==> config.mk <==
export PLATFORM = asap7
export DESIGN_NAME = axis_read_responder
export DESIGN_NICKNAME = d
export VERILOG_FILES = /design/src/rtl/axis_read_responder_pkg.sv /design/src/rtl/axis_skid_fifo.sv /design/src/rtl/axis_read_responder.sv
export SDC_FILE = /design/constraint.sdc
export NUM_CORES = 2
export LEC_CHECK = 0
export BUFFER_PORTS_ARGS = -buffer_cell BUFx2_ASAP7_75t_R
export CAP_MARGIN = 10
export CORE_ASPECT_RATIO = 0.9
export CORE_MARGIN = 3
export CORE_UTILIZATION = 29
export CORNER = TC
export DETAILED_ROUTE_END_ITERATION = 10
export PLACE_DENSITY_LB_ADDON = 0.15
export SYNTH_ARGS = -nofsm -noshare
export SYNTH_HDL_FRONTEND = slang
export SYNTH_SLANG_ARGS = --single-unit
==> constraint.sdc <==
# times in ps, capacitances in fF
create_clock -name clk -period 740 [get_ports clk]
set_input_delay 148 -clock clk [delete_from_list [all_inputs] [get_ports clk]]
set_output_delay 148 -clock clk [all_outputs]
set_load 0.5 [all_outputs]
==> src/rtl/axis_read_responder_pkg.sv <==
// Shared constants, FSM state type and beat arithmetic for the read responder.
package axis_read_responder_pkg;

   localparam int BYTES_PER_BEAT = 64;
   localparam int BEAT_SHIFT     = 6;
   localparam int BEAT_CNT_WIDTH = 59;

   typedef enum logic [1:0] {
      IDLE   = 2'd0,
      STREAM = 2'd1,
      DONE   = 2'd2
   } state_t;

   // Whole beats covering nbytes; a partial trailing beat counts as a full one.
   function automatic logic [BEAT_CNT_WIDTH-1:0] bytes_to_beats(input logic [63:0] nbytes);
      return {1'b0, nbytes[63:BEAT_SHIFT]} + BEAT_CNT_WIDTH'(|nbytes[BEAT_SHIFT-1:0]);
   endfunction

endpackage

==> src/rtl/axis_skid_fifo.sv <==
// Two-entry FIFO that parks beats the stream consumer has not yet taken.
module axis_skid_fifo #(
   parameter int WIDTH = 513
) (
   input  logic             clk,
   input  logic             reset_n,
   input  logic             push,
   input  logic [WIDTH-1:0] push_data,
   input  logic             pop,
   output logic [WIDTH-1:0] pop_data,
   output logic             full,
   output logic             empty,
   output logic [1:0]       count
);

   localparam int DEPTH = 2;

   logic             wr_ptr_reg;
   logic             rd_ptr_reg;
   logic [1:0]       count_reg;
   logic             do_push;
   logic             do_pop;
   logic [WIDTH-1:0] entry_q [DEPTH];

   // Pushing into a full FIFO or popping an empty one is dropped rather than corrupting state.
   assign do_push = push && !full;
   assign do_pop  = pop && !empty;

   genvar gi;
   generate
      for (gi = 0; gi < DEPTH; gi++) begin : g_entry
         logic [WIDTH-1:0] data_reg;

         // Each slot captures push data when the write pointer selects it.
         always_ff @(posedge clk or negedge reset_n) begin
            if (!reset_n) begin
               data_reg <= '0;
            end else if (do_push && (wr_ptr_reg == 1'(gi))) begin
               data_reg <= push_data;
            end
         end

         assign entry_q[gi] = data_reg;
      end
   endgenerate

   // Pointers toggle between the two slots; count tracks occupancy 0..2.
   always_ff @(posedge clk or negedge reset_n) begin
      if (!reset_n) begin
         wr_ptr_reg <= 1'b0;
         rd_ptr_reg <= 1'b0;
         count_reg  <= 2'd0;
      end else begin
         if (do_push) begin
            wr_ptr_reg <= ~wr_ptr_reg;
         end
         if (do_pop) begin
            rd_ptr_reg <= ~rd_ptr_reg;
         end
         count_reg <= count_reg + {1'b0, do_push} - {1'b0, do_pop};
      end
   end

   assign pop_data = entry_q[rd_ptr_reg];
   assign full     = (count_reg == 2'd2);
   assign empty    = (count_reg == 2'd0);
   assign count    = count_reg;

endmodule

==> src/rtl/axis_read_responder.sv <==
// Streams a block of local memory out over AXI-Stream, one 64-byte beat per word.
// Read data arriving while the FIFO is empty goes straight to the stream so a
// two-deep credit window is enough to sustain one beat per cycle.
module axis_read_responder
   import axis_read_responder_pkg::*;
#(
   parameter int DATA_WIDTH     = 512,
   parameter int MEM_ADDR_WIDTH = 16
) (
   input  logic                      clk,
   input  logic                      reset_n,
   input  logic                      ctrl_start,
   output logic                      ctrl_done,
   input  logic [63:0]               ctrl_addr_offset,
   input  logic [63:0]               ctrl_xfer_size_in_bytes,
   output logic                      busy,
   output logic                      mem_rd_en,
   output logic [MEM_ADDR_WIDTH-1:0] mem_rd_addr,
   input  logic [DATA_WIDTH-1:0]     mem_rd_data,
   output logic                      m_axis_tvalid,
   input  logic                      m_axis_tready,
   output logic [DATA_WIDTH-1:0]     m_axis_tdata,
   output logic                      m_axis_tlast
);

   localparam int FIFO_WIDTH = DATA_WIDTH + 1;

   state_t                      state_reg;
   logic                        busy_reg;
   logic                        done_reg;
   logic [MEM_ADDR_WIDTH-1:0]   base_reg;
   logic [BEAT_CNT_WIDTH-1:0]   beats_reg;
   logic [BEAT_CNT_WIDTH-1:0]   issued_reg;
   logic                        rd_valid_reg;
   logic                        rd_last_reg;

   logic                        fifo_push;
   logic                        fifo_pop;
   logic                        fifo_full;
   logic                        fifo_empty;
   logic [1:0]                  fifo_count;
   logic [FIFO_WIDTH-1:0]       fifo_head;
   logic [1:0]                  pending;
   logic                        rd_issue;
   logic                        out_valid;
   logic                        out_last;
   logic [DATA_WIDTH-1:0]       out_data;
   logic                        handshake;
   logic                        unused_addr_bits;

   // Only the word-address slice of the byte offset is meaningful here.
   assign unused_addr_bits = ^{ctrl_addr_offset[63:MEM_ADDR_WIDTH+BEAT_SHIFT],
                               ctrl_addr_offset[BEAT_SHIFT-1:0]};

   // Beats parked in the FIFO plus the read landing this cycle; new reads only while this stays below 2.
   assign pending  = fifo_count + {1'b0, rd_valid_reg};
   assign rd_issue = (state_reg == STREAM) && (issued_reg < beats_reg)
                     && !fifo_full && (pending < 2'd2);

   assign mem_rd_en   = rd_issue;
   assign mem_rd_addr = rd_issue ? (base_reg + issued_reg[MEM_ADDR_WIDTH-1:0]) : '0;

   // Stream head: oldest FIFO entry, else the read data arriving this cycle.
   assign out_valid = !fifo_empty || rd_valid_reg;
   assign out_data  = fifo_empty ? mem_rd_data : fifo_head[DATA_WIDTH-1:0];
   assign out_last  = fifo_empty ? rd_last_reg : fifo_head[DATA_WIDTH];
   assign handshake = out_valid && m_axis_tready;

   assign m_axis_tvalid = out_valid;
   assign m_axis_tdata  = out_valid ? out_data : '0;
   assign m_axis_tlast  = out_valid && out_last;

   // Arriving data is parked unless it is consumed directly from an empty FIFO.
   assign fifo_push = rd_valid_reg && !(fifo_empty && m_axis_tready);
   assign fifo_pop  = handshake && !fifo_empty;

   axis_skid_fifo #(
      .WIDTH (FIFO_WIDTH)
   ) u_fifo (
      .clk       (clk),
      .reset_n   (reset_n),
      .push      (fifo_push),
      .push_data ({rd_last_reg, mem_rd_data}),
      .pop       (fifo_pop),
      .pop_data  (fifo_head),
      .full      (fifo_full),
      .empty     (fifo_empty),
      .count     (fifo_count)
   );

   // Track the one-cycle memory latency and tag the final beat of the transfer.
   always_ff @(posedge clk or negedge reset_n) begin
      if (!reset_n) begin
         rd_valid_reg <= 1'b0;
         rd_last_reg  <= 1'b0;
      end else begin
         rd_valid_reg <= rd_issue;
         rd_last_reg  <= rd_issue && (issued_reg == beats_reg - BEAT_CNT_WIDTH'(1));
      end
   end

   // Transfer sequencing: latch the request, count issued reads, pulse done once.
   always_ff @(posedge clk or negedge reset_n) begin
      if (!reset_n) begin
         state_reg  <= IDLE;
         busy_reg   <= 1'b0;
         done_reg   <= 1'b0;
         base_reg   <= '0;
         beats_reg  <= '0;
         issued_reg <= '0;
      end else begin
         case (state_reg)
            IDLE: begin
               if (ctrl_start) begin
                  base_reg   <= ctrl_addr_offset[MEM_ADDR_WIDTH+BEAT_SHIFT-1:BEAT_SHIFT];
                  beats_reg  <= bytes_to_beats(ctrl_xfer_size_in_bytes);
                  issued_reg <= '0;
                  busy_reg   <= 1'b1;
                  if (ctrl_xfer_size_in_bytes == 64'd0) begin
                     state_reg <= DONE;
                     done_reg  <= 1'b1;
                  end else begin
                     state_reg <= STREAM;
                  end
               end
            end
            STREAM: begin
               if (rd_issue) begin
                  issued_reg <= issued_reg + BEAT_CNT_WIDTH'(1);
               end
               if (handshake && out_last) begin
                  state_reg <= DONE;
                  done_reg  <= 1'b1;
               end
            end
            DONE: begin
               state_reg <= IDLE;
               busy_reg  <= 1'b0;
               done_reg  <= 1'b0;
            end
            default: begin
               state_reg <= IDLE;
               busy_reg  <= 1'b0;
               done_reg  <= 1'b0;
            end
         endcase
      end
   end

   assign busy      = busy_reg;
   assign ctrl_done = done_reg;

endmodule
* Word level (Yosys, flattened, before mapping)
Index checks and enable logic that the tools add are counted. Widths: inputs -> output; s select.
Cells by class: add/subtract/negate cells 7, reductions and logical operators 28, bitwise logic cells 4, equality and inequality tests 7, multiplexer cells 20, magnitude comparators 3
Operator list (count):
- $mux 513 | 3
- $mux 512 | 2
- $mux 59 | 2
- $pmux 59 s2 | 1
- $logic_not 64->1 | 1
- $add 58x1->59 | 1
- $add 59x1->59 const B | 1
- $eq 59x59->1 | 1
- $lt 59x59->1 | 1
- $sub 59x1->59 const B | 1
- $add 16x16->16 | 1
- $mux 16 | 1
- $logic_and 1x1->1 | 14
- $mux 2 | 3
- $ne 2x2->1 const B | 3
- $reduce_and 2->1 | 3
- $reduce_and 3->1 | 2
- $reduce_or 6->1 | 1
- $mux 1 | 5
- $add 2x1->2 | 2
- $logic_not 2->1 | 2
- $pmux 1 s2 | 2
- $pmux 2 s2 | 1
- $logic_not 1->1 | 3
- 10 further kinds | 12
Word-level totals: bits in registers 1170, input port bits 644, logic and storage cells 82

* Logic depth before layout (Yosys ltp)
word-level depth 8, gate-level depth with buffers 17, depth with buffers taken out 16

* By module
A second synthesis with hierarchy kept.
Unflattened totals: cell total of the unflattened synthesis 6940, area, all modules 976.248 µm²
By module, submodules not included:
- axis_skid_fifo | cells an instance 4990, area each 724.932 µm², seq. area each 390.452 µm², times used 1
- axis_read_responder | cells an instance 1950, area each 251.315 µm², seq. area each 53.071 µm², times used 1

* Worst setup path before layout
Ideal clock, no wire load.
kind register to output, from register issued_reg[0], to output mem_rd_addr[14], buffers on the path 1, cell stages (with the launch flop) 18, arrival 534.8 ps, path slack 57.2 ps, cells stage by stage DFFASRHQNx1 -> BUFx6f -> OR2x2 -> FAx1 -> INVx1 -> FAx1 -> FAx1 -> MAJx2 -> OA221x2 -> OA22x2 -> MAJx2 -> MAJx2 -> AND2x2 -> OA21x2 -> MAJx2 -> MAJx2 -> XNOR2x2 -> AND2x2
Between the ends: longest elaborated chain between the ends 5, elaborated cells between the ends (all ways) 6
RTL lines:
- start: declaration | RTL line axis_read_responder.sv:33 | logic [BEAT_CNT_WIDTH-1:0] issued_reg;
- start signal: assignment | RTL line axis_read_responder.sv:129 | issued_reg <= issued_reg + BEAT_CNT_WIDTH'(1);
- $lt 59x59->1 | RTL line axis_read_responder.sv:57 | assign rd_issue = (state_reg == STREAM) && (issued_reg < beats_reg)
- $logic_and 1x1->1 | RTL line axis_read_responder.sv:57
- $logic_and 1x1->1 (2 in series) | RTL line axis_read_responder.sv:58 | && !fifo_full && (pending < 2'd2);
- $mux 16 (*) | RTL line axis_read_responder.sv:61 | assign mem_rd_addr = rd_issue ? (base_reg + issued_reg[MEM_ADDR_WIDTH-1:0]) : '0;
- end: declaration | RTL line axis_read_responder.sv:18 | output logic [MEM_ADDR_WIDTH-1:0] mem_rd_addr,
Mark *: on every way between the ends. The rest lies on a longest branch, timed or not.

* Worst setup path in the final report
from register base_reg[0], to output mem_rd_addr[14]
Between the ends: longest elaborated chain between the ends 2
RTL lines:
- start: declaration | RTL line axis_read_responder.sv:31 | logic [MEM_ADDR_WIDTH-1:0] base_reg;
- start signal: assignment | RTL line axis_read_responder.sv:115 | base_reg <= ctrl_addr_offset[MEM_ADDR_WIDTH+BEAT_SHIFT-1:BEAT_SHIFT];
- $add 16x16->16 | RTL line axis_read_responder.sv:61
- $mux 16 | RTL line axis_read_responder.sv:61
No other way between the ends.

==> out/summary.txt <==
Vias per Instance - 7.858
Async S/R FF share, synth - 100.0%
Root Buffer Master - BUFx16f
synth unique cells - 38
share of layout cells above drive strength 1 - 19.60%
final net count - 10115
leakage - 801.6 nW
Final Hold Vio Count - 0
Area after DPL - 1113 um^2
Syn Std Cell Area - 989.3 um^2
fmax - 1.232 GHz
top cell type's share of synthesized area - 44.83%
Cells after Synth - 7552
maximum number of pins on one net before global-route repair - 109
Die Ht - 61.41 um
synth warn - 1
Seq/Total Area, Yosys - 44.83%
I/O Buffers - 1128
site row count - 204
Ports - 1177
Period Utilization, post-route - 109.7%
Residual DRC - 0
status - complete, but fails checks
max cap viols - 0
Max IR drop VDD - 3.403 mV
failing checks - max-slew violations, negative setup slack
Final Cell Area - 1157 um^2
fin util - 34.16%
global-route wire length before repair - 48.54 mm
clock-pin slew on the worst setup and hold paths - 16 ps
cts hold-fix bufs - 0
Slew @ Worst Pin - 326.5 ps
Max Clock Skew - 9.365 ps
grt total ovfl - 0
dpl ws - 35.87 ps
Reg2Reg Setup Slack - 103 ps
total track usage - 9.591%
largest area contributor in the netlist - DFFASRHQNx1
initial core utilization - 29.20%
initial DRC count - 1898
Die W - 67.56 um
critical path data required time - 592 ps
Critical Path End Type - primary output
Final WS setup - -71.53 ps
antenna cell count - 0
CTS sink count - 1170
P&R area growth vs syn - 16.98%
synth top area cells - DFFASRHQNx1 45%, AO21x1 19%, AND3x1 9.8%
worst skew pair latency - 120 ps
worst-path fanout max - 4
critical path arrival - 664 ps
max reg flops - 1026
Hold WC Path Type - input pin to async pin
Slew Viols, Final - 20
RSZ-0062 raised after global routing - true
Detailed Routing Iterations Pass 1 - 4
syn_area_per_cell - 0.1310 um^2
Routed Wire Length - 34.96 mm
Placer Congestion - 0.5836
routed via count - 79650
number of global-route vias before repair - 68377
Yosys reg bits - 1170
PD cells - 10370 nW/um^2
maximum buffer depth of the clock tree - 4
most frequent cells in the layout - 2143 x AO21x1, 1170 x DFFASRHQNx1, 1170 x TIEHIx1, 1135 x BUFx2, 1111 x AND3x1
CTS tree - built
type of the worst setup path - flop to primary output
clock buffer count from CTS - 78
WL per Instance - 3.449 um
Worst slew margin - -2.029%
die area - 4149 um^2
Max H-tree Level - 3
commonest non-fill, non-tap cell in the layout - AO21x1
post-layout min period - 811.5 ps
Primary FF master, synth - DFFASRHQNx1
core outline area - 3388 um^2
Detail Placement HPWL - 24.88 mm
Final setup viols - 3
Detail Route Antenna Nets - 0
crit start category - flop
## stage by stage
step | hold slack, ps | instances | power, W | TNS [ps]
global route | 6.694 | 10136 | 0.01250 | -235.3
global placement | 58.85 | 9988 | 0.01012 | 0
detailed placement | 58.80 | 9988 | 0.01015 | 0
floorplan | 56.89 | 8721 | 0.008505 | 0
CTS | 7.505 | 10127 | 0.01207 | -267.1
finish | 18.64 | 10136 | 0.01200 | -147.4
## report_power, final
group	switching [W]	internal, W
sequential	0.000602	0.00303
clock	0.000732	0.00116
combinational	0.00348	0.00300
## final timing paths
kind	start	end	cells past startpoint
worst max-delay path	base_reg[0]$_DFFE_PN0P_	mem_rd_addr[14]	17
worst min register to register	u_fifo.g_entry[0].data_reg[512]$_DFFE_PN0P_	u_fifo.g_entry[0].data_reg[512]$_DFFE_PN0P_	1
worst min-delay path	reset_n	u_fifo.g_entry[1].data_reg[309]$_DFFE_PN0P_	1
max in group asynchronous	reset_n	u_fifo.g_entry[0].data_reg[360]$_DFFE_PN0P_	5
min in group clk	mem_rd_data[134]	u_fifo.g_entry[1].data_reg[134]$_DFFE_PN0P_	2
worst max register to register	issued_reg[1]$_DFFE_PN0P_	issued_reg[58]$_DFFE_PN0P_	12
## logic make-up after synthesis
kind of cell / share of synthesized area, %
simple gates: 23.05
compound gates: 21.59
buf+inv: 7.409
flops: 44.83
xor+xnor: 2.691
fa+ha+maj: 0.4200
other cells: 0.004422
## synth_stat cells, types with 3 or more instances
cell / number
BUFx2: 636
FAx1: 3
OA31x2: 3
DFFASRHQNx1: 1170
AO21x1: 2143
AO221x1: 11
MAJx2: 27
AO22x1: 8
OA22x2: 4
XOR2x2: 77
OR4x1: 36
OR3x1: 48
AND2x2: 61
OR2x2: 34
AND3x1: 1111
OA211x2: 24
AOI21x1: 22
BUFx3: 3
NAND2x1: 104
AO32x1: 5
OA21x2: 98
AND4x1: 58
AND5x1: 30
NOR2x1: 1069
XNOR2x2: 89
OAI21x1: 45
OR5x1: 15
INVx1: 603
## routing by layer
layer / global-route usage [%] / up-vias / wire (um)
M1: - / 28085 / -
M5: 3.677 / 24 / 2307
M6: 0.1684 / 2 / 65
M3: 17.82 / 4874 / 15470
M7: 0 / - / 0
M2: 21.40 / 45696 / 13110
M4: 4.251 / 969 / 4007
## worst max-delay path, cell delays in order, from the launching register on
cell and delay (ps):
DFFASRHQNx1 62, OR2x2 30, FAx1 21, INVx1 18
FAx1 36, FAx1 39, MAJx2 39, OA221x2 33
OA22x2 32, OR4x1 40, AND4x1 20, MAJx2 28
OA21x2 20, MAJx2 28, MAJx2 28, XNOR2x2 29
AND2x2 20, BUFx3 18
## cell type report
cell class | count | area, um^2
fillers | 16348 | 2230
multi-input cells | 5137 | 472.5
flip-flops and latches | 1170 | 443.5
repair buffers | 1308 | 105.3
tie cells | 1170 | 51.18
clock buffers | 113 | 38.36
inverters | 603 | 26.45
well taps | 614 | 17.90
clock inverters | 21 | 2.070
## what timing repair did
action                                  CTS  global route
hold endpoints to repair                  0             0
resized for setup                         8             0
setup buffers                             5             2
endpoints found under the setup margin   16             5
pin swaps                                12             8
(Power assumes the default switching activity.)
